==> src/rtl/fsmv_pkg.sv <==
`default_nettype none
// +------------------------------------------------------------------+
// | Module      : fsmv_pkg                                           |
// | Description : Shared constants for the Fsmv address FSM and its  |
// |               host-side driver: default widths, driver state     |
// |               encoding and a timer-width helper.                 |
// | Revision    : 1.0 - initial release                              |
// +------------------------------------------------------------------+
package fsmv_pkg;

  // Default widths shared with Fsmv
  localparam int FSMV_NB_IMAGE = 10;
  localparam int FSMV_NB_DATA  = 8;

  // Driver state encoding
  localparam int              ST_W      = 3;
  localparam logic [ST_W-1:0] ST_IDLE   = 3'd0;
  localparam logic [ST_W-1:0] ST_LOAD   = 3'd1;
  localparam logic [ST_W-1:0] ST_GAP    = 3'd2;
  localparam logic [ST_W-1:0] ST_SETTLE = 3'd3;
  localparam logic [ST_W-1:0] ST_SOP    = 3'd4;
  localparam logic [ST_W-1:0] ST_RUN    = 3'd5;

  // Width needed by a down-counter that must hold the largest of three counts
  function automatic int tmr_width(input int a, input int b, input int c);
    int m;
    m = a;
    if (b > m) m = b;
    if (c > m) m = c;
    return (m < 1) ? 1 : $clog2(m + 1);
  endfunction

endpackage
`default_nettype wire

==> src/rtl/fsmv_drv_timer.sv <==
`default_nettype none
// +------------------------------------------------------------------+
// | Module      : fsmv_drv_timer                                     |
// | Description : Loadable down-counter with zero flag. Used by the  |
// |               driver for settle, SoP-width and watchdog counts.  |
// | Revision    : 1.0 - initial release                              |
// +------------------------------------------------------------------+
module fsmv_drv_timer
  import fsmv_pkg::*;
#(
  parameter int WIDTH = 8
) (
  input  logic             i_CLK,
  input  logic             i_reset,
  input  logic             i_load,
  input  logic [WIDTH-1:0] i_value,
  input  logic             i_dec,
  output logic             o_zero
);

  logic [WIDTH-1:0] r_count;

  // Load has priority; decrement saturates at zero so the flag stays valid
  always_ff @(posedge i_CLK or posedge i_reset) begin
    if (i_reset) begin
      r_count <= '0;
    end else if (i_load) begin
      r_count <= i_value;
    end else if (i_dec && (r_count != '0)) begin
      r_count <= r_count - WIDTH'(1);
    end
  end

  assign o_zero = (r_count == '0);

endmodule
`default_nettype wire

==> src/rtl/fsmv_driver.sv <==
`default_nettype none
// +------------------------------------------------------------------+
// | Module      : fsmv_driver                                        |
// | Description : Host-side sequencer for the Fsmv control interface.|
// |               Replays upstream ready/valid words as the Fsmv     |
// |               load protocol, then pulses SoP and waits for EoP.  |
// |               Optional RUN watchdog: define FSMV_DRV_TIMEOUT_EN. |
// | Revision    : 1.0 - initial release                              |
// +------------------------------------------------------------------+
module fsmv_driver
  import fsmv_pkg::*;
#(
  parameter int NB_IMAGE      = FSMV_NB_IMAGE,
  parameter int NB_DATA       = FSMV_NB_DATA,
  parameter int SETTLE_CYCLES = 6,
  parameter int SOP_CYCLES    = 4,
  parameter int TIMEOUT       = 4096
) (
  input  logic                i_CLK,
  input  logic                i_reset,
  input  logic                i_start,
  input  logic [NB_IMAGE-1:0] i_imgLength,
  input  logic [NB_DATA-1:0]  i_data,
  input  logic                i_dataVld,
  output logic                o_dataRdy,
  output logic [NB_DATA-1:0]  o_data,
  output logic                o_valid,
  output logic                o_load,
  output logic [NB_IMAGE-1:0] o_imgLength,
  output logic                o_SoP,
  input  logic                i_EoP,
  output logic                o_busy,
  output logic                o_done,
  output logic                o_error
);

  // One timer covers settle, SoP width and watchdog, so size it for the largest
  localparam int TW = tmr_width(SETTLE_CYCLES, SOP_CYCLES, TIMEOUT);
  // Word counter is one bit wider than the length so length = all-ones cannot wrap
  localparam int CW = NB_IMAGE + 1;

  logic [ST_W-1:0]     r_state;
  logic [ST_W-1:0]     w_state_nxt;
  logic [NB_IMAGE-1:0] r_len;
  logic [CW-1:0]       r_cnt;
  logic [CW-1:0]       w_last;
  logic [NB_DATA-1:0]  r_data;
  logic                r_done;
  logic                w_start_acc;
  logic                w_word_acc;
  logic                w_tmr_load;
  logic [TW-1:0]       w_tmr_value;
  logic                w_tmr_dec;
  logic                w_tmr_zero;

  assign w_start_acc = (r_state == ST_IDLE) && i_start;
  assign w_word_acc  = (r_state == ST_LOAD) && i_dataVld;
  assign w_last      = {1'b0, r_len} + CW'(1);

  // State register
  always_ff @(posedge i_CLK or posedge i_reset) begin
    if (i_reset) begin
      r_state <= ST_IDLE;
    end else begin
      r_state <= w_state_nxt;
    end
  end

  // Next-state logic; the timer is (re)loaded on entry to each timed state
  always_comb begin
    w_state_nxt = r_state;
    w_tmr_load  = 1'b0;
    w_tmr_value = '0;
    case (r_state)
      ST_IDLE: begin
        if (i_start) w_state_nxt = ST_LOAD;
      end
      ST_LOAD: begin
        if (i_dataVld) w_state_nxt = ST_GAP;
      end
      ST_GAP: begin
        if (r_cnt == w_last) begin
          // SETTLE lasts SETTLE_CYCLES+1 cycles: the load-fall cycle plus the idle gap
          w_state_nxt = ST_SETTLE;
          w_tmr_load  = 1'b1;
          w_tmr_value = TW'(SETTLE_CYCLES);
        end else begin
          w_state_nxt = ST_LOAD;
        end
      end
      ST_SETTLE: begin
        if (w_tmr_zero) begin
          w_state_nxt = ST_SOP;
          w_tmr_load  = 1'b1;
          w_tmr_value = TW'(SOP_CYCLES - 1);
        end
      end
      ST_SOP: begin
        if (w_tmr_zero) begin
          w_state_nxt = ST_RUN;
`ifdef FSMV_DRV_TIMEOUT_EN
          w_tmr_load  = 1'b1;
          w_tmr_value = TW'(TIMEOUT - 1);
`endif
        end
      end
      ST_RUN: begin
        if (i_EoP) begin
          w_state_nxt = ST_IDLE;
        end
`ifdef FSMV_DRV_TIMEOUT_EN
        else if (w_tmr_zero) begin
          w_state_nxt = ST_IDLE;
        end
`endif
      end
      default: w_state_nxt = ST_IDLE;
    endcase
  end

  // Output decode straight from the state register
  always_comb begin
    o_dataRdy = (r_state == ST_LOAD);
    o_load    = (r_state == ST_LOAD) || (r_state == ST_GAP);
    o_valid   = (r_state == ST_GAP);
    o_SoP     = (r_state == ST_SOP);
    o_busy    = (r_state != ST_IDLE);
  end

  assign w_tmr_dec = (r_state == ST_SETTLE) || (r_state == ST_SOP) || (r_state == ST_RUN);

  fsmv_drv_timer #(
    .WIDTH (TW)
  ) u_timer (
    .i_CLK   (i_CLK),
    .i_reset (i_reset),
    .i_load  (w_tmr_load),
    .i_value (w_tmr_value),
    .i_dec   (w_tmr_dec),
    .o_zero  (w_tmr_zero)
  );

  // Frame datapath: length latch, word counter, data register, done pulse
  always_ff @(posedge i_CLK or posedge i_reset) begin
    if (i_reset) begin
      r_len  <= '0;
      r_cnt  <= '0;
      r_data <= '0;
      r_done <= 1'b0;
    end else begin
      r_done <= (r_state == ST_RUN) && i_EoP;
      if (w_start_acc) begin
        r_len <= i_imgLength;
        r_cnt <= '0;
      end
      if (w_word_acc) begin
        r_data <= i_data;
        r_cnt  <= r_cnt + CW'(1);
      end
    end
  end

  assign o_data      = r_data;
  assign o_imgLength = r_len;
  assign o_done      = r_done;

`ifdef FSMV_DRV_TIMEOUT_EN
  logic r_error;

  // Sticky watchdog flag, cleared only when a new frame starts
  always_ff @(posedge i_CLK or posedge i_reset) begin
    if (i_reset) begin
      r_error <= 1'b0;
    end else if (w_start_acc) begin
      r_error <= 1'b0;
    end else if ((r_state == ST_RUN) && !i_EoP && w_tmr_zero) begin
      r_error <= 1'b1;
    end
  end

  assign o_error = r_error;
`else
  assign o_error = 1'b0;
`endif

endmodule
`default_nettype wire

==> config.mk <==
export PLATFORM = ihp-sg13g2
export DESIGN_NAME = fsmv_driver
export DESIGN_NICKNAME = d
export VERILOG_FILES = /design/src/rtl/fsmv_pkg.sv /design/src/rtl/fsmv_drv_timer.sv /design/src/rtl/fsmv_driver.sv
export SDC_FILE = /design/constraint.sdc
export NUM_CORES = 1
export LEC_CHECK = 0
export BUFFER_PORTS_ARGS = -buffer_cell sg13g2_buf_1
export CORE_ASPECT_RATIO = 1.4
export CORE_UTILIZATION = 43
export CTS_CLUSTER_DIAMETER = 30
export CTS_CLUSTER_SIZE = 5
export DETAILED_ROUTE_END_ITERATION = 12
export GPL_TIMING_DRIVEN = 0
export PLACE_DENSITY = 0.72
export SLEW_MARGIN = 10
export SYNTH_ARGS = -nofsm -noshare
export SYNTH_HDL_FRONTEND = slang
export SYNTH_HIERARCHICAL = 1
export SYNTH_SLANG_ARGS = --single-unit
==> constraint.sdc <==
create_clock -name i_CLK -period 4.95 [get_ports i_CLK]
set_input_delay 0.7425 -clock i_CLK [delete_from_list [all_inputs] [get_ports i_CLK]]
set_output_delay 0.7425 -clock i_CLK [all_outputs]
set_load 0.03 [all_outputs]
==> ihp-sg13g2_excerpts/config.mk <==
# Some lines of ihp-sg13g2/config.mk
# The design's config.mk overrides what is set with ?=.
export DONT_USE_CELLS += \
sg13g2_lgcp_1 \
sg13g2_sighold \
sg13g2_slgcp_1 \
sg13g2_dfrbp_2
export IO_PLACER_V ?= Metal2
export IO_PLACER_H ?= Metal3
export CORE_MARGIN ?= 17.5
export PLACE_DENSITY ?= 0.65
export MIN_ROUTING_LAYER    ?= Metal2
export MAX_ROUTING_LAYER    ?= Metal5
==> ihp-sg13g2_excerpts/tech.lef <==
# Some lines of ihp-sg13g2/lef/sg13g2_tech.lef
LAYER Metal1
  TYPE ROUTING ;
  DIRECTION HORIZONTAL ;
  PITCH 0.42 ;
  WIDTH 0.16 ;
END Metal1
LAYER Metal2
  TYPE ROUTING ;
  DIRECTION VERTICAL ;
  PITCH 0.48 ;
  WIDTH 0.20 ;
END Metal2
LAYER Metal3
  TYPE ROUTING ;
  DIRECTION HORIZONTAL ;
  PITCH 0.42 ;
  WIDTH 0.20 ;
END Metal3
LAYER Metal4
  TYPE ROUTING ;
  DIRECTION VERTICAL ;
  PITCH 0.48 ;
  WIDTH 0.20 ;
END Metal4
LAYER Metal5
  TYPE ROUTING ;
  DIRECTION HORIZONTAL ;
  PITCH 0.42 ;
  WIDTH 0.20 ;
END Metal5
# Some lines of ihp-sg13g2/lef/sg13g2_stdcell.lef
SITE CoreSite
  CLASS CORE ;
  SIZE 0.48 BY 3.78 ;
END CoreSite
==> ihp-sg13g2_excerpts/setRC.tcl <==
# Some lines of ihp-sg13g2/setRC.tcl
# Resistance in kohm and capacitance in pF, per um of wire. Final timing uses extracted values instead.
set_layer_rc -layer Metal2 -resistance 2.53519E-03 -capacitance 1.69121E-04
set_layer_rc -layer Metal3 -resistance 1.54329E-03 -capacitance 1.82832E-04
set_layer_rc -layer Metal4 -resistance 6.31424E-04 -capacitance 1.66454E-04
set_layer_rc -layer Metal5 -resistance 6.84051E-04 -capacitance 8.57431E-05
set_wire_rc -signal -resistance 2.07259E-03 -capacitance 1.73072E-04
set_wire_rc -clock -resistance 2.48603E-03 -capacitance 1.44812E-04
==> ihp-sg13g2_excerpts/cells.lib <==
/* Excerpt of the cell library that the flow read, with its values unchanged. It holds, for a
   selection of cell families, the type with the most total area after synthesis of run 1. It also
   covers part of the worst setup path after synthesis of run 1. Some of that path's arcs have their
   delay table, in full. Of an arc's conditions, only those that set its delay on the path are kept.
   The other tables are samples, cut to their first index points. Everything else is left out. */
/* ihp-sg13g2/lib/sg13g2_stdcell_typ_1p20V_25C.lib */
library (sg13g2_stdcell_typ_1p20V_25C) {
  delay_model : table_lookup;
  capacitive_load_unit (1,pf);
  leakage_power_unit : "1pW";
  time_unit : "1ns";
  voltage_unit : "1V";
  input_threshold_pct_fall : 50;
  input_threshold_pct_rise : 50;
  nom_temperature : 25;
  nom_voltage : 1.2;
  output_threshold_pct_fall : 50;
  output_threshold_pct_rise : 50;
  slew_lower_threshold_pct_fall : 20;
  slew_lower_threshold_pct_rise : 20;
  slew_upper_threshold_pct_fall : 80;
  slew_upper_threshold_pct_rise : 80;
  operating_conditions (sg13g2_stdcell_typ_1p20V_25C) {
    process : 1;
    temperature : 25;
    voltage : 1.2;
  }
  power_lut_template (POWER_7x7ds1) {
    variable_1 : input_transition_time;
    variable_2 : total_output_net_capacitance;
  }
  lu_table_template (TIMING_DELAY_7x7ds1) {
    variable_1 : input_net_transition;
    variable_2 : total_output_net_capacitance;
  }
  power_lut_template (passive_POWER_7x1ds1) {
    variable_1 : input_transition_time;
  }
  cell (sg13g2_a22oi_1) {
    area : 10.8486;
    pin (Y) {
      direction : "output";
      function : "!((A1*A2)+(B1*B2))";
      timing () {
        related_pin : "A1";
        timing_sense : negative_unate;
        timing_type : combinational;
        when : "(A2 * B1)";
        cell_fall (TIMING_DELAY_7x7ds1) {
          index_1 ("0.0186, 0.0966, 0.174, 0.3294, 0.6408, 1.263, 2.5074");
          index_2 ("0.001, 0.0234, 0.039, 0.0648, 0.108, 0.18, 0.3");
          values ( \
            "0.0444888, 0.13967, 0.203851, 0.309468, 0.486088, 0.779738, 1.26916", \
            "0.0760862, 0.181709, 0.246306, 0.351995, 0.528418, 0.822452, 1.31172", \
            "0.0964667, 0.219119, 0.286968, 0.394017, 0.570446, 0.864198, 1.35382", \
            "0.125164, 0.278817, 0.357611, 0.473245, 0.653671, 0.947439, 1.43627", \
            "0.165257, 0.368365, 0.467166, 0.605635, 0.80794, 1.11461, 1.60538", \
            "0.218782, 0.495993, 0.626001, 0.805434, 1.05386, 1.40935, 1.93562", \
            "0.289321, 0.667657, 0.847273, 1.08691, 1.41549, 1.86299, 2.49097" \
          );
        }
      }
    }
    pin (A1) {
      direction : "input";
      capacitance : 0.00310361;
    }
    pin (A2) {
      direction : "input";
      capacitance : 0.00309569;
    }
    pin (B1) {
      direction : "input";
      capacitance : 0.00303787;
    }
    pin (B2) {
      direction : "input";
      capacitance : 0.00301539;
    }
  }
  cell (sg13g2_dfrbpq_1) {
    area : 48.9888;
    cell_leakage_power : 510.516;
    pin (Q) {
      direction : "output";
      function : "IQ";
    }
    pin (CLK) {
      direction : "input";
      capacitance : 0.00276968;
      internal_power () {
        rise_power (passive_POWER_7x1ds1) {
          index_1 ("0.0186, 0.0966");
          values ( \
            "0.0110468, 0.0106605" \
          );
        }
      }
    }
    pin (D) {
      direction : "input";
      capacitance : 0.00141962;
    }
    pin (RESET_B) {
      direction : "input";
      capacitance : 0.00508666;
    }
    ff (IQ,IQN) {
      clear : "RESET_B'";
      clocked_on : "CLK";
      next_state : "D";
    }
  }
  cell (sg13g2_inv_1) {
    area : 5.4432;
    pin (Y) {
      direction : "output";
      function : "!(A)";
      timing () {
        related_pin : "A";
        timing_sense : negative_unate;
        timing_type : combinational;
        cell_fall (TIMING_DELAY_7x7ds1) {
          index_1 ("0.0186, 0.0966, 0.174, 0.3294, 0.6408, 1.263, 2.5074");
          index_2 ("0.001, 0.0234, 0.039, 0.0648, 0.108, 0.18, 0.3");
          values ( \
            "0.0198838, 0.0721482, 0.106608, 0.163526, 0.258838, 0.417664, 0.68239", \
            "0.0396842, 0.11785, 0.155482, 0.21366, 0.309006, 0.467732, 0.732414", \
            "0.0504068, 0.151895, 0.196172, 0.259858, 0.357974, 0.517016, 0.781368", \
            "0.0639681, 0.20284, 0.259958, 0.33725, 0.447722, 0.613551, 0.87889", \
            "0.0825663, 0.278092, 0.355484, 0.457674, 0.59548, 0.788178, 1.07181", \
            "0.10692, 0.382434, 0.493138, 0.633677, 0.820791, 1.06594, 1.40599", \
            "0.138582, 0.518518, 0.678865, 0.883179, 1.1421, 1.4823, 1.92415" \
          );
        }
      }
    }
    pin (A) {
      direction : "input";
      capacitance : 0.00286745;
    }
  }
  cell (sg13g2_mux2_1) {
    area : 18.144;
    cell_leakage_power : 246.339;
    pin (X) {
      direction : "output";
      function : "(!S*A0)+(S*A1)";
      internal_power () {
        related_pin : "S";
        rise_power (POWER_7x7ds1) {
          index_1 ("0.0186, 0.0966, 0.174");
          index_2 ("0.001, 0.0234, 0.039");
          values ( \
            "0.00907677, 0.00945737, 0.00948487", \
            "0.00898543, 0.00934673, 0.00940513", \
            "0.00895423, 0.00924473, 0.00930633" \
          );
        }
      }
    }
    pin (A0) {
      direction : "input";
      capacitance : 0.00278055;
    }
    pin (A1) {
      direction : "input";
      capacitance : 0.00288461;
    }
    pin (S) {
      direction : "input";
      capacitance : 0.00505031;
    }
  }
  cell (sg13g2_nand2_1) {
    area : 7.2576;
    cell_leakage_power : 81.2456;
    pin (Y) {
      direction : "output";
      function : "!(A*B)";
      timing () {
        related_pin : "A";
        timing_sense : negative_unate;
        timing_type : combinational;
        cell_rise (TIMING_DELAY_7x7ds1) {
          index_1 ("0.0186, 0.0966, 0.174, 0.3294, 0.6408, 1.263, 2.5074");
          index_2 ("0.001, 0.0234, 0.039, 0.0648, 0.108, 0.18, 0.3");
          values ( \
            "0.022718, 0.0868603, 0.130096, 0.20142, 0.320847, 0.520133, 0.85146", \
            "0.0437056, 0.129513, 0.174291, 0.246105, 0.365471, 0.565524, 0.89649", \
            "0.0541793, 0.163308, 0.213434, 0.287968, 0.407899, 0.606988, 0.938816", \
            "0.0673349, 0.215685, 0.278617, 0.36541, 0.493274, 0.695091, 1.0268", \
            "0.0822709, 0.29173, 0.37664, 0.49014, 0.644312, 0.865312, 1.20561", \
            "0.0964593, 0.388683, 0.511224, 0.665425, 0.871485, 1.1448, 1.53076", \
            "0.10454, 0.507495, 0.681373, 0.905076, 1.19194, 1.56387, 2.05647" \
          );
        }
      }
    }
    pin (A) {
      direction : "input";
      capacitance : 0.00288593;
    }
    pin (B) {
      direction : "input";
      capacitance : 0.00297812;
    }
  }
  cell (sg13g2_o21ai_1) {
    area : 9.072;
    cell_leakage_power : 126.64;
    pin (Y) {
      direction : "output";
      function : "!((A1+A2)*B1)";
    }
    pin (A1) {
      direction : "input";
      capacitance : 0.00337155;
    }
    pin (A2) {
      direction : "input";
      capacitance : 0.0033406;
    }
    pin (B1) {
      direction : "input";
      capacitance : 0.00320963;
    }
  }
}
# Use of the excerpt's cells after synthesis of run 1
# synth_cell_usage
lib_cell	count	total_area_um2
dfrbpq_1	46	2253.5
mux2_1	29	526.2
o21ai_1	29	263.1
nand2_1	24	174.2
a22oi_1	10	108.5
inv_1	17	92.5
types not in the excerpt (26)	142	1418.9
all cells	297	4836.8

# Slew, load and delay along the worst setup path after synthesis of run 1
# Ideal clock, no wire load.
# synth_path_start
path_type	register to register
launch_clock_arrival_ns	0.0000
# synth_arcs
lib_cell	arc	edge_in_out	input_slew_ns	fanout	load_pF	arc_delay_ns
dfrbpq_1	CLK to Q	rise to rise	0.0000	1	0.0039	0.1557
buf_4	A to X	rise to rise	0.0281	9	0.0289	0.0988
inv_1	A to Y	rise to fall	0.0459	3	0.0084	0.0471
nor3_1	B to Y	fall to rise	0.0368	3	0.0352	0.3808
nand4_1	A to Y	rise to fall	0.4663	1	0.0058	0.2002
nor3_2	B to Y	fall to rise	0.1654	1	0.0029	0.1113
nand4_1	A to Y	rise to fall	0.0718	3	0.0087	0.1382
nand2_1	A to Y	fall to rise	0.1364	3	0.0084	0.0812
buf_1	A to X	rise to rise	0.0653	10	0.0289	0.1510
buf_1	A to X	rise to rise	0.1261	10	0.0305	0.1772
a22oi_1	A1 to Y	rise to fall	0.1328	1	0.0031	0.0964
o21ai_1	B1 to Y	fall to rise	0.0644	1	0.0014	0.0418
# synth_capture
arrival_ns	1.6798
t_required_ns	4.8224
slack_ns	3.1426

==> results of run 1 <==
==> power by group through the flow <==
stage | sequential (mW) | combinational, mW | clock (mW)
4_1_cts | 0.768 | 0.494 | 0.158
3_5_place_dp | 0.774 | 0.491 | 0
2_1_floorplan | 0.827 | 0.300 | 0
6_report | 0.766 | 0.489 | 0.151
5_1_grt | 0.783 | 0.541 | 0.173
3_3_place_gp | 0.778 | 0.463 | 0
==> Yosys cell counts <==
cell type,count
and3_1,1
nand2b_1,7
nor2b_1,11
or2_1,3
dfrbpq_1,46
or3_2,1
nand3_1,15
inv_1,17
nor2_1,16
tielo,1
and4_1,4
nor3_1,10
and2_1,11
buf_4,1
nor4_1,7
nand3b_1,2
or4_1,1
nor3_2,3
nand4_1,7
a22oi_1,10
mux2_1,29
buf_2,3
mux2_2,1
xor2_1,3
nand2_1,24
a21o_1,4
or2_2,2
a21oi_1,15
nor4_2,1
buf_1,8
xnor2_1,4
o21ai_1,29
==> area by class of cell <==
cell class / count / share of cell area (%)
plain buffers: 12 / 1.81
clock buffers: 9 / 2.37
clock inverters: 2 / 0.197
inverters: 17 / 1.68
multi-input cells: 221 / 43.2
flip-flops and latches: 46 / 40.9
tie cells: 11 / 1.45
repair buffers: 64 / 8.42
==> worst paths after layout <==
path / start / to / slack (ps) / cells past startpoint
setup reg to reg: r_state[1]$_DFFE_PP0P_ / u_timer/r_count[0]$_DFFE_PP0P_ / 2650 / 14
hold / removal: o_data[3]$_DFFE_PP0P_ / o_data[3]$_DFFE_PP0P_ / 320 / 1
max in group asynchronous: i_reset / o_imgLength[2]$_DFFE_PP0P_ / 3600 / 4
setup / recovery: r_state[1]$_DFFE_PP0P_ / u_timer/r_count[0]$_DFFE_PP0P_ / 2650 / 14
hold reg to reg: o_data[3]$_DFFE_PP0P_ / o_data[3]$_DFFE_PP0P_ / 320 / 1
min in group asynchronous: i_reset / u_timer/r_count[2]$_DFFE_PP0P_ / 910 / 3
==> metrics by stage <==
stage / instances / cell area [µm²]
detailed placement: 371 / 5370
floorplan: 307 / 4910
global route: 382 / 5520
CTS: 382 / 5520
global placement: 353 / 5240
finish: 382 / 5520
==> registers in the layout, summed over array words and instances (netlist names) <==
signal and cells:
o_data 8, o_done 1, r_cnt 11, o_imgLength 10, u_timer/r_count 13, r_state 3
==> per-layer routing <==
layer | GRT usage (%) | vias to the layer above | routed length [µm]
Metal5 | 0 | - | 0
Metal4 | 0 | 0 | 312
Metal3 | 8.62 | 56 | 3340
Metal2 | 19.2 | 1026 | 5350
Metal1 | - | 1242 | -
==> worst reg2reg max path, stage delays in order (launching register included) <==
cell and delay [ps]:
dfrbpq_1 180, buf_4 80, buf_1 150, inv_1 80, nor3_1 230, nand4_1 180, nor3_2 120, nand4_1 240
nand2_1 130, buf_1 120, buf_1 160, buf_1 140, buf_1 180, a22oi_1 120, o21ai_1 50
==> cell families (layout without fill, tap and decap cells) <==
family	after synthesis	in the layout	synth area share [%]
xor+xnor	7	7	2.10
simple gates	126	126	24.3
mux	30	30	11.3
flops	46	46	46.6
compound gates	58	58	11.5
buf+inv	29	104	3.98
other cells	1	11	0.150
==> flow_metrics.env, run 1 <==
export IMPL_swShare_pct=31.5
export IMPL_rsz0062_at_grt="no"
export IMPL_grt_overflow=0
export IMPL_routed_via_density=6.08
export IMPL_p_sw_mw=0.443
export IMPL_layout_commonest_cell="buf_1"
export IMPL_cpMostUsedCell="buf_1"
export IMPL_crit_buf_inv=7
export IMPL_hp_class="register to register"
export IMPL_cts_sinks=46
export IMPL_drv_cap=0
export IMPL_intPower_mw=0.963
export IMPL_syn2layout_area_growth_pct=14.0
export IMPL_fillers=654
export IMPL_synth_seq_cells=46
export IMPL_num_tap_cells=0
export IMPL_leakage_nw=348
export IMPL_cts_clk_slew_worst_paths_ps=50
export IMPL_drt_pass1_iter_count=4
export IMPL_gp_congestion=0.504
export IMPL_cpPeakStageDelay_ps=240
export IMPL_antenna_found_initial=0
export IMPL_numCtsBuffers=9
export IMPL_grt_util_all_layers_pct=6.61
export IMPL_synth_top_cell_area_share_pct=46.6
export IMPL_total_power_mw=1.41
export IMPL_synthCells=297
export IMPL_cp_max_fo=8
export IMPL_die_h_um=160
export IMPL_worstSetupEndpointType="register"
export IMPL_timing_fmax_mhz=434
export IMPL_drive_gt1_share_pct=5.50
export IMPL_setup_violations_final=0
export IMPL_ff_latch_area_mm2=0.00225
export IMPL_hold_ws_ps=317
export IMPL_dp_hpwl_mm=7.01
export IMPL_avgSynthCellArea_um2=16.3
export IMPL_synthTopCellsByArea="dfrbpq_1 (47%), mux2_1 (11%), o21ai_1 (5.4%), nand2_1 (3.6%), a21oi_1 (2.8%)"
export IMPL_slew_viol_final=0
export IMPL_yosysSeqAreaShare_pct=46.6
export IMPL_final_cell_mix="buf_1 (72), dfrbpq_1 (46), mux2_1 (29), o21ai_1 (29), nand2_1 (24)"
export IMPL_combPwrFrac_pct=34.8
export IMPL_maxSlewHeadroom_pct=87.4
export IMPL_final_core_util_pct=51.1
export IMPL_critPathTopFamily="simple AND/OR/NAND/NOR gates"
export IMPL_nets=405
export IMPL_seqPwrFrac_pct=54.5
export IMPL_cts_setup_buffers=0
export IMPL_dieArea_mm2=0.0200
export IMPL_cp_data_arrival_time_ps=2410
export IMPL_slowest_stage="nand4_1"
export IMPL_ctsResizeCount=0
export IMPL_synth_largest_area_cell="dfrbpq_1"
export IMPL_peakVddDrop_uv=1460
export IMPL_path_cells="buf_4, buf_1, inv_1, nor3_1, nand4_1, nor3_2, nand4_1, nand2_1, buf_1, buf_1, buf_1, buf_1, a22oi_1, o21ai_1"
export IMPL_clk_insertion_delay_late_ps=230
export IMPL_ys_warnings_count=4
export IMPL_drt_iter0_drc=180
export IMPL_wire_per_inst_um=23.5
export IMPL_root_buffer="buf_4"
export IMPL_cts_buffer_depth=2
export IMPL_core_area_mm2=0.0108
export IMPL_setup_tns_final_ps=0
export IMPL_clock_skew_ps=3.83
export IMPL_grt_pass1_vias=2360
export IMPL_ant_nets=0
export IMPL_place_ws_ps=2630
export IMPL_synth_cell_types=32
export IMPL_min_period_ps=2300
export IMPL_cts_tree="done"
export IMPL_num_rows=32
export IMPL_tightest_slew_ps=317
export IMPL_synth_area_mm2=0.00484
export IMPL_n_antenna_cell=0
export IMPL_outcome="completed"
export IMPL_setup_worst_path_start_class="register"
export IMPL_timing_final_crit_share_pct=46.6
export IMPL_ios=48
export IMPL_power_density_mw_per_mm2=255
export IMPL_vias=2324
export IMPL_crit_required_ps=5050
export IMPL_power_frac_clock_pct=10.7
export IMPL_io_buffer_count=46
export IMPL_initial_utilization_pct=44.8
export IMPL_grt_pass1_wl_mm=14.7
export IMPL_drc_errors=0
export IMPL_hold_buffers=0
export IMPL_finalHoldViolCount=0
export IMPL_die_x_um=125
export IMPL_worst_slack_ps=2650
export IMPL_cts_htree_levels=3
export IMPL_drv_fanout=0
export IMPL_crit_type="register to register"
export IMPL_multiInputGateArea_mm2=0.00238
export IMPL_routed_wl_mm=9.00
export IMPL_grt_max_degree=9
No activity file was read; power rests on OpenSTA's default activity.
==> run 2: changes to the inputs <==
ABC_AREA = 1   (was unset)
PLACE_DENSITY = 0.75   (was 0.72)
clock period = 2.02 ns   (was 4.95 ns; I/O delays follow)
==> run 2 against run 1 <==
Effect of this change:
- first-iteration DRC count up 9.4%
- hold slack worse by 85 ps
- fmax increased by 21%
- synthesized area increased by 1.7%
- non-clock buffer count rose by 25
- register-to-register slack got worse by 2500 ps
- global-route usage grew 0.38 points
- critical endpoint is now u_timer/r_count[11]$_DFFE_PP0P_
==> flow_metrics.env, run 2 <==
export IMPL_outcome="completed"
export IMPL_crit_buf_inv=6
export IMPL_cts_clk_slew_worst_paths_ps=50
export IMPL_cp_max_fo=8
export IMPL_drive_gt1_share_pct=10.2
export IMPL_drv_cap=0
export IMPL_grt_util_all_layers_pct=6.99
export IMPL_yosysSeqAreaShare_pct=45.8
export IMPL_dpl_cell_area_mm2=0.00545
export IMPL_synthCells=368
export IMPL_final_instance_count_excl_fill=481
export IMPL_synthTopCellsByArea="dfrbpq_1 (46%), nand2_1 (15%), nand3_1 (6.5%), o21ai_1 (5.9%), inv_1 (5.4%)"
export IMPL_avgSynthCellArea_um2=13.4
export IMPL_final_cell_mix="nand2_1 (104), buf_1 (90), inv_1 (50), dfrbpq_1 (40), nand3_1 (35)"
export IMPL_gp_congestion=0.455
export IMPL_dp_hpwl_mm=7.58
export IMPL_tightest_slew_ps=276
export IMPL_power_density_mw_per_mm2=670
export IMPL_largest_reg_flops=13
export IMPL_cts_tree="done"
export IMPL_synth_area_mm2=0.00492
export IMPL_place_ws_ps=-328
export IMPL_synth_largest_area_cell="dfrbpq_1"
export IMPL_wl_metal3_mm=3.60
export IMPL_grt_max_degree=9
export IMPL_metal4_length_um=536
export IMPL_drc_errors=0
export IMPL_cpPeakStageDelay_ps=190
export IMPL_crit_type="register to register"
export IMPL_path_cells="nor2_2, nand3_1, nor3_2, nand3_1, buf_2, nor3_2, nand4_1, inv_1, and2_1, nand2b_2, inv_2, buf_8, nand2_2, buf_4, buf_8, nand2_1, nand2_1"
export IMPL_grt_overflow=0
export IMPL_layout_commonest_cell="nand2_1"
export IMPL_die_h_um=162
export IMPL_hold_ws_ps=233
export IMPL_critPathTopFamily="simple AND/OR/NAND/NOR gates"
export IMPL_synth_common_cells="nand2_1 (105), inv_1 (49), dfrbpq_1 (46), nand3_1 (35), o21ai_1 (32)"
export IMPL_fin_area_mm2=0.00591
export IMPL_initial_utilization_pct=43.9
export IMPL_dp_cells=442
export IMPL_crit_required_ps=2130
export IMPL_root_buffer="buf_4"
export IMPL_slowest_stage="dfrbpq_2"
export IMPL_final_core_util_pct=52.8
export IMPL_worstReg2RegStart="u_timer/r_count[0]$_DFFE_PP0P_"
export IMPL_yosysMostFrequentCell="nand2_1"
export IMPL_numCtsBuffers=9
export IMPL_vias=2675
export IMPL_num_rows=33
export IMPL_grt_pass1_wl_mm=16.0
export IMPL_worst_slack_ps=112
export IMPL_slew_viol_final=0
export IMPL_hold_buffers=0
export IMPL_dieArea_mm2=0.0203
export IMPL_r2r_cells=17
export IMPL_min_from="i_imgLength[0]"
export IMPL_drt_pass1_iter_count=4
export IMPL_top_register="u_timer/r_count"
export IMPL_timing_fmax_mhz=524
export IMPL_cts_htree_levels=3
export IMPL_drt_iter0_drc=197
export IMPL_cts_buffer_depth=2
export IMPL_worstSetupEndpointType="register"
export IMPL_fillers=666
export IMPL_clk_insertion_delay_late_ps=230
export IMPL_ys_warnings_count=4
export IMPL_routed_wl_mm=10.0
export IMPL_timing_final_crit_share_pct=94.5
export IMPL_routed_via_density=5.56
export IMPL_io_buffer_count=46
export IMPL_die_x_um=125
export IMPL_n_antenna_cell=0
export IMPL_synth_top_cell_area_share_pct=45.8
export IMPL_cp_data_arrival_time_ps=2010
export IMPL_hp_class="input pin to register"
export IMPL_rrSetupSlack_ps=110
export IMPL_wire_per_inst_um=20.8
export IMPL_hold_depth=3
export IMPL_peakVddDrop_uv=5580
export IMPL_syn2layout_area_growth_pct=20.1
export IMPL_maxSlewHeadroom_pct=89.0
export IMPL_whs_endpoint="o_imgLength[0]$_DFFE_PP0P_"
export IMPL_drv_fanout=0
export IMPL_synthFlopType="dfrbpq_1"
export IMPL_metal2Wirelength_mm=5.86
export IMPL_grt_pass1_vias=2486
export IMPL_min_period_ps=1910
export IMPL_ios=48
export IMPL_finalHoldViolCount=0
export IMPL_leakage_nw=355
export IMPL_setup_violations_final=0
export IMPL_core_area_mm2=0.0112
export IMPL_synth_cell_types=27
export IMPL_num_tap_cells=0
export IMPL_antenna_found_initial=0
export IMPL_setup_worst_path_start_class="register"
export IMPL_clock_skew_ps=7.12
export IMPL_synth_seq_cells=46
export IMPL_ant_nets=0
export IMPL_cts_sinks=46
export IMPL_nets=504
export IMPL_r2r_end="u_timer/r_count[11]$_DFFE_PP0P_"
run 2: worst max-delay path by stage:
stage	to	cells after the start	from
floorplan	u_timer/r_count[0]$_DFFE_PP0P_	15	o_imgLength[1]$_DFFE_PP0P_
global placement	u_timer/r_count[5]$_DFFE_PP0P_	15	o_imgLength[1]$_DFFE_PP0P_
detailed placement	u_timer/r_count[11]$_DFFE_PP0P_	16	u_timer/r_count[0]$_DFFE_PP0P_
CTS	u_timer/r_count[11]$_DFFE_PP0P_	17	u_timer/r_count[1]$_DFFE_PP0P_
global route	u_timer/r_count[7]$_DFFE_PP0P_	19	o_imgLength[1]$_DFFE_PP0P_
finish	u_timer/r_count[11]$_DFFE_PP0P_	17	u_timer/r_count[0]$_DFFE_PP0P_
run 2: cells by family (layout without fill, tap and decap cells):
group / Yosys count / after routing / synth area share (%)
flip-flops: 46 / 46 / 45.8
AND/OR/NAND/NOR: 199 / 199 / 33.0
buffers and inverters: 59 / 162 / 7.20
multiplexers: 9 / 9 / 3.32
XOR/XNOR: 3 / 3 / 0.886
other: 1 / 11 / 0.148
AO/OA/AOI/OAI: 51 / 51 / 9.63
run 2: routing by layer:
layer | up-vias | track usage (%) | share of wire, %
Metal5 | - | 0 | 0
Metal2 | 1169 | 19.9 | 59
Metal1 | 1426 | - | -
Metal3 | 80 | 8.90 | 36
Metal4 | 0 | 0.659 | 5.4
run 2: worst min-delay path: stages:
cell	delay (ps)
buf_1	50
nand2_1	30
o21ai_1	40
run 2: area by class of cell:
class / instances / area [µm²] / area share [%]
flip-flops and latches: 46 / 2260 / 38.3
inverters: 50 / 276 / 4.67
clock buffers: 9 / 131 / 2.21
repair buffers: 92 / 744 / 12.6
plain buffers: 9 / 83.5 / 1.41
clock inverters: 2 / 10.9 / 0.184
multi-input cells: 262 / 2320 / 39.3
tie cells: 11 / 79.8 / 1.35
run 2: repair_timing:
| item | CTS | global route |
|---|---|---|
| hold endpoints to repair | 0 | 0 |
| setup buffers | 22 | 10 |
| gates resized for setup | 8 | 18 |
| endpoints found under the setup margin | 13 | 10 |
| pin swaps | 8 | 9 |
run 2: power by group:
part,switching (mW),internal (mW),total (mW)
clock network,0.201,0.167,0.369
registers,0.193,1.79,1.98
logic,0.974,0.630,1.60
run 2: through the flow:
step                      power, mW  setup TNS [ps]
final                          3.96               0
after global placement         3.40            -763
after CTS                      3.92               0
after floorplan                3.08               0
after global routing           4.23            -295
after detailed placement       3.49           -2740
==> run 3: changes to the inputs <==
PLACE_DENSITY = unset   (was 0.75)
PLACE_DENSITY_LB_ADDON = 0.2   (was unset)
==> run 3 against run 2 <==
Effect of this change:
- non-clock buffer count up 2
- hold slack better by 2.7 ps
- cell area up 0.21%
- clock skew down 1.4 ps
- global-route usage down 0.31 points
- fmax up 2.4%
- first-iteration DRC count down 38%
- core utilization up 0.11 points
- worst setup slack better by 44 ps
- sequential share of layout area down 0.14 points
- total power down 0.99%
==> flow_metrics.env, run 3 (synthesis results as in run 2) <==
export IMPL_setup_violations_final=0
export IMPL_timing_final_crit_share_pct=92.3
export IMPL_antenna_found_initial=0
export IMPL_r2r_end="u_timer/r_count[2]$_DFFE_PP0P_"
export IMPL_nets=506
export IMPL_timing_fmax_mhz=536
export IMPL_slowest_stage="dfrbpq_2"
export IMPL_wire_per_inst_um=19.9
export IMPL_top_register="u_timer/r_count"
export IMPL_routed_via_density=5.36
export IMPL_grt_pass1_vias=2405
export IMPL_maxSlewHeadroom_pct=88.7
export IMPL_crit_type="register to register"
export IMPL_peakVddDrop_uv=8190
export IMPL_whs_endpoint="o_done$_DFF_PP0_"
export IMPL_tightest_slew_ps=284
export IMPL_grt_pass1_wl_mm=15.1
export IMPL_hold_depth=2
export IMPL_dp_hpwl_mm=7.34
export IMPL_drv_fanout=0
export IMPL_dp_cells=442
export IMPL_die_x_um=125
export IMPL_crit_required_ps=2130
export IMPL_min_period_ps=1860
export IMPL_ios=48
export IMPL_r2r_cells=18
export IMPL_layout_commonest_cell="nand2_1"
export IMPL_final_cell_mix="nand2_1 (105), buf_1 (94), inv_1 (50), dfrbpq_1 (42), nand3_1 (35)"
export IMPL_gp_congestion=0.445
export IMPL_n_antenna_cell=0
export IMPL_clock_skew_ps=5.68
export IMPL_cpPeakStageDelay_ps=220
export IMPL_rrSetupSlack_ps=160
export IMPL_fillers=673
export IMPL_path_cells="nand3_1, nor2_2, nand4_1, buf_4, nor2_2, nand3_1, buf_1, nand2_1, nand2_1, nor2_2, nand2_2, nand2b_2, buf_2, buf_8, a21oi_1, a21oi_1, nand2b_1, nand2_1"
export IMPL_hp_class="input pin to register"
export IMPL_setup_tns_final_ps=0
export IMPL_finalHoldViolCount=0
export IMPL_setup_worst_path_start_class="register"
export IMPL_routed_wl_mm=9.61
export IMPL_num_rows=33
export IMPL_grtUsagemetal4_pct=0
export IMPL_grt_busiest_layer="Metal2"
export IMPL_worstSetupEndpointType="register"
export IMPL_io_buffer_count=46
export IMPL_vias=2588
export IMPL_cts_buffer_depth=2
export IMPL_cts_tree="done"
export IMPL_root_buffer="buf_4"
export IMPL_wl_metal3_mm=3.34
export IMPL_min_from="i_EoP"
export IMPL_numCtsBuffers=9
export IMPL_dieArea_mm2=0.0203
export IMPL_leakage_nw=350
export IMPL_drv_cap=0
export IMPL_gr_usage_metal3_pct=8.05
export IMPL_ant_nets=0
export IMPL_drc_errors=0
export IMPL_die_h_um=162
export IMPL_final_instance_count_excl_fill=483
export IMPL_drive_gt1_share_pct=8.90
export IMPL_initial_utilization_pct=43.9
export IMPL_outcome="completed"
export IMPL_clk_insertion_delay_late_ps=230
export IMPL_slew_viol_final=0
export IMPL_syn2layout_area_growth_pct=20.4
export IMPL_metal4_length_um=307
export IMPL_cts_sinks=46
export IMPL_grt_overflow=0
export IMPL_cts_htree_levels=3
export IMPL_worstReg2RegStart="o_imgLength[0]$_DFFE_PP0P_"
export IMPL_grt_max_degree=9
export IMPL_power_density_mw_per_mm2=662
export IMPL_num_tap_cells=0
export IMPL_drt_pass1_iter_count=4
export IMPL_use_metal2_pct=20.2
export IMPL_core_area_mm2=0.0112
export IMPL_total_power_mw=3.92
export IMPL_grt_util_all_layers_pct=6.67
export IMPL_worst_slack_ps=156
export IMPL_cp_max_fo=8
export IMPL_cts_clk_slew_worst_paths_ps=50
export IMPL_largest_reg_flops=13
export IMPL_rsz0062_at_grt="yes"
export IMPL_place_ws_ps=-321
export IMPL_drt_iter0_drc=123
export IMPL_cp_data_arrival_time_ps=1970
export IMPL_metal2Wirelength_mm=5.96
## run 3: stage by stage
step	area [µm²]	hold WS (ps)	util, %
2_1_floorplan	4990	276	-
3_3_place_gp	5320	294	47.5
3_5_place_dp	5450	304	48.7
4_1_cts	5790	221	51.7
5_1_grt	5920	212	52.9
6_report	5920	236	52.9
## run 3: power by group
part	switching, mW	internal [mW]
Clock	0.198	0.167
Sequential	0.188	1.79
Combinational	0.956	0.621
## run 3: worst max path at each step
stage                                         from                             end  slack (ps)  depth (start not counted)
floorplan               o_imgLength[1]$_DFFE_PP0P_  u_timer/r_count[0]$_DFFE_PP0P_         200                         15
global placement        o_imgLength[0]$_DFFE_PP0P_  u_timer/r_count[5]$_DFFE_PP0P_        -130                         15
detailed placement  u_timer/r_count[0]$_DFFE_PP0P_  u_timer/r_count[8]$_DFFE_PP0P_        -320                         16
CTS                     o_imgLength[0]$_DFFE_PP0P_  u_timer/r_count[5]$_DFFE_PP0P_           4                         18
global route        u_timer/r_count[0]$_DFFE_PP0P_  u_timer/r_count[5]$_DFFE_PP0P_         -40                         16
finish                  o_imgLength[0]$_DFFE_PP0P_  u_timer/r_count[2]$_DFFE_PP0P_         160                         18
## run 3: final cells by class
class                           count  area, µm²  area share [%]
Buffer                              8       68.9            1.16
Inverter                           50        279            4.72
Sequential cell                    46       2260            38.2
Clock buffer                        9        131            2.21
Multi-Input combinational cell    262       2310            39.0
Tie cell                           11       79.8            1.35
Timing Repair Buffer               95        778            13.1
Clock inverter                      2       10.9           0.184
## run 3: layer usage
metal   part of all wire, %  up-vias
Metal5                    0        -
Metal4                  3.2        0
Metal3                   35       48
Metal2                   62     1116
Metal1                    -     1424
## run 3: worst max-delay path, delay by kind of cell (launching register included)
kind	cells	cell delay, ps
and+or+nand+nor	12	1020
buffers and inverters	4	400
DFF	1	220
AOI/OAI and AO/OA	2	100
## run 3: repair_timing
action | CTS | global route
pin swaps | 8 | 7
setup buffers | 21 | 14
setup endpoints to repair | 13 | 11
hold buffers | 0 | 0
gates resized for setup | 10 | 15
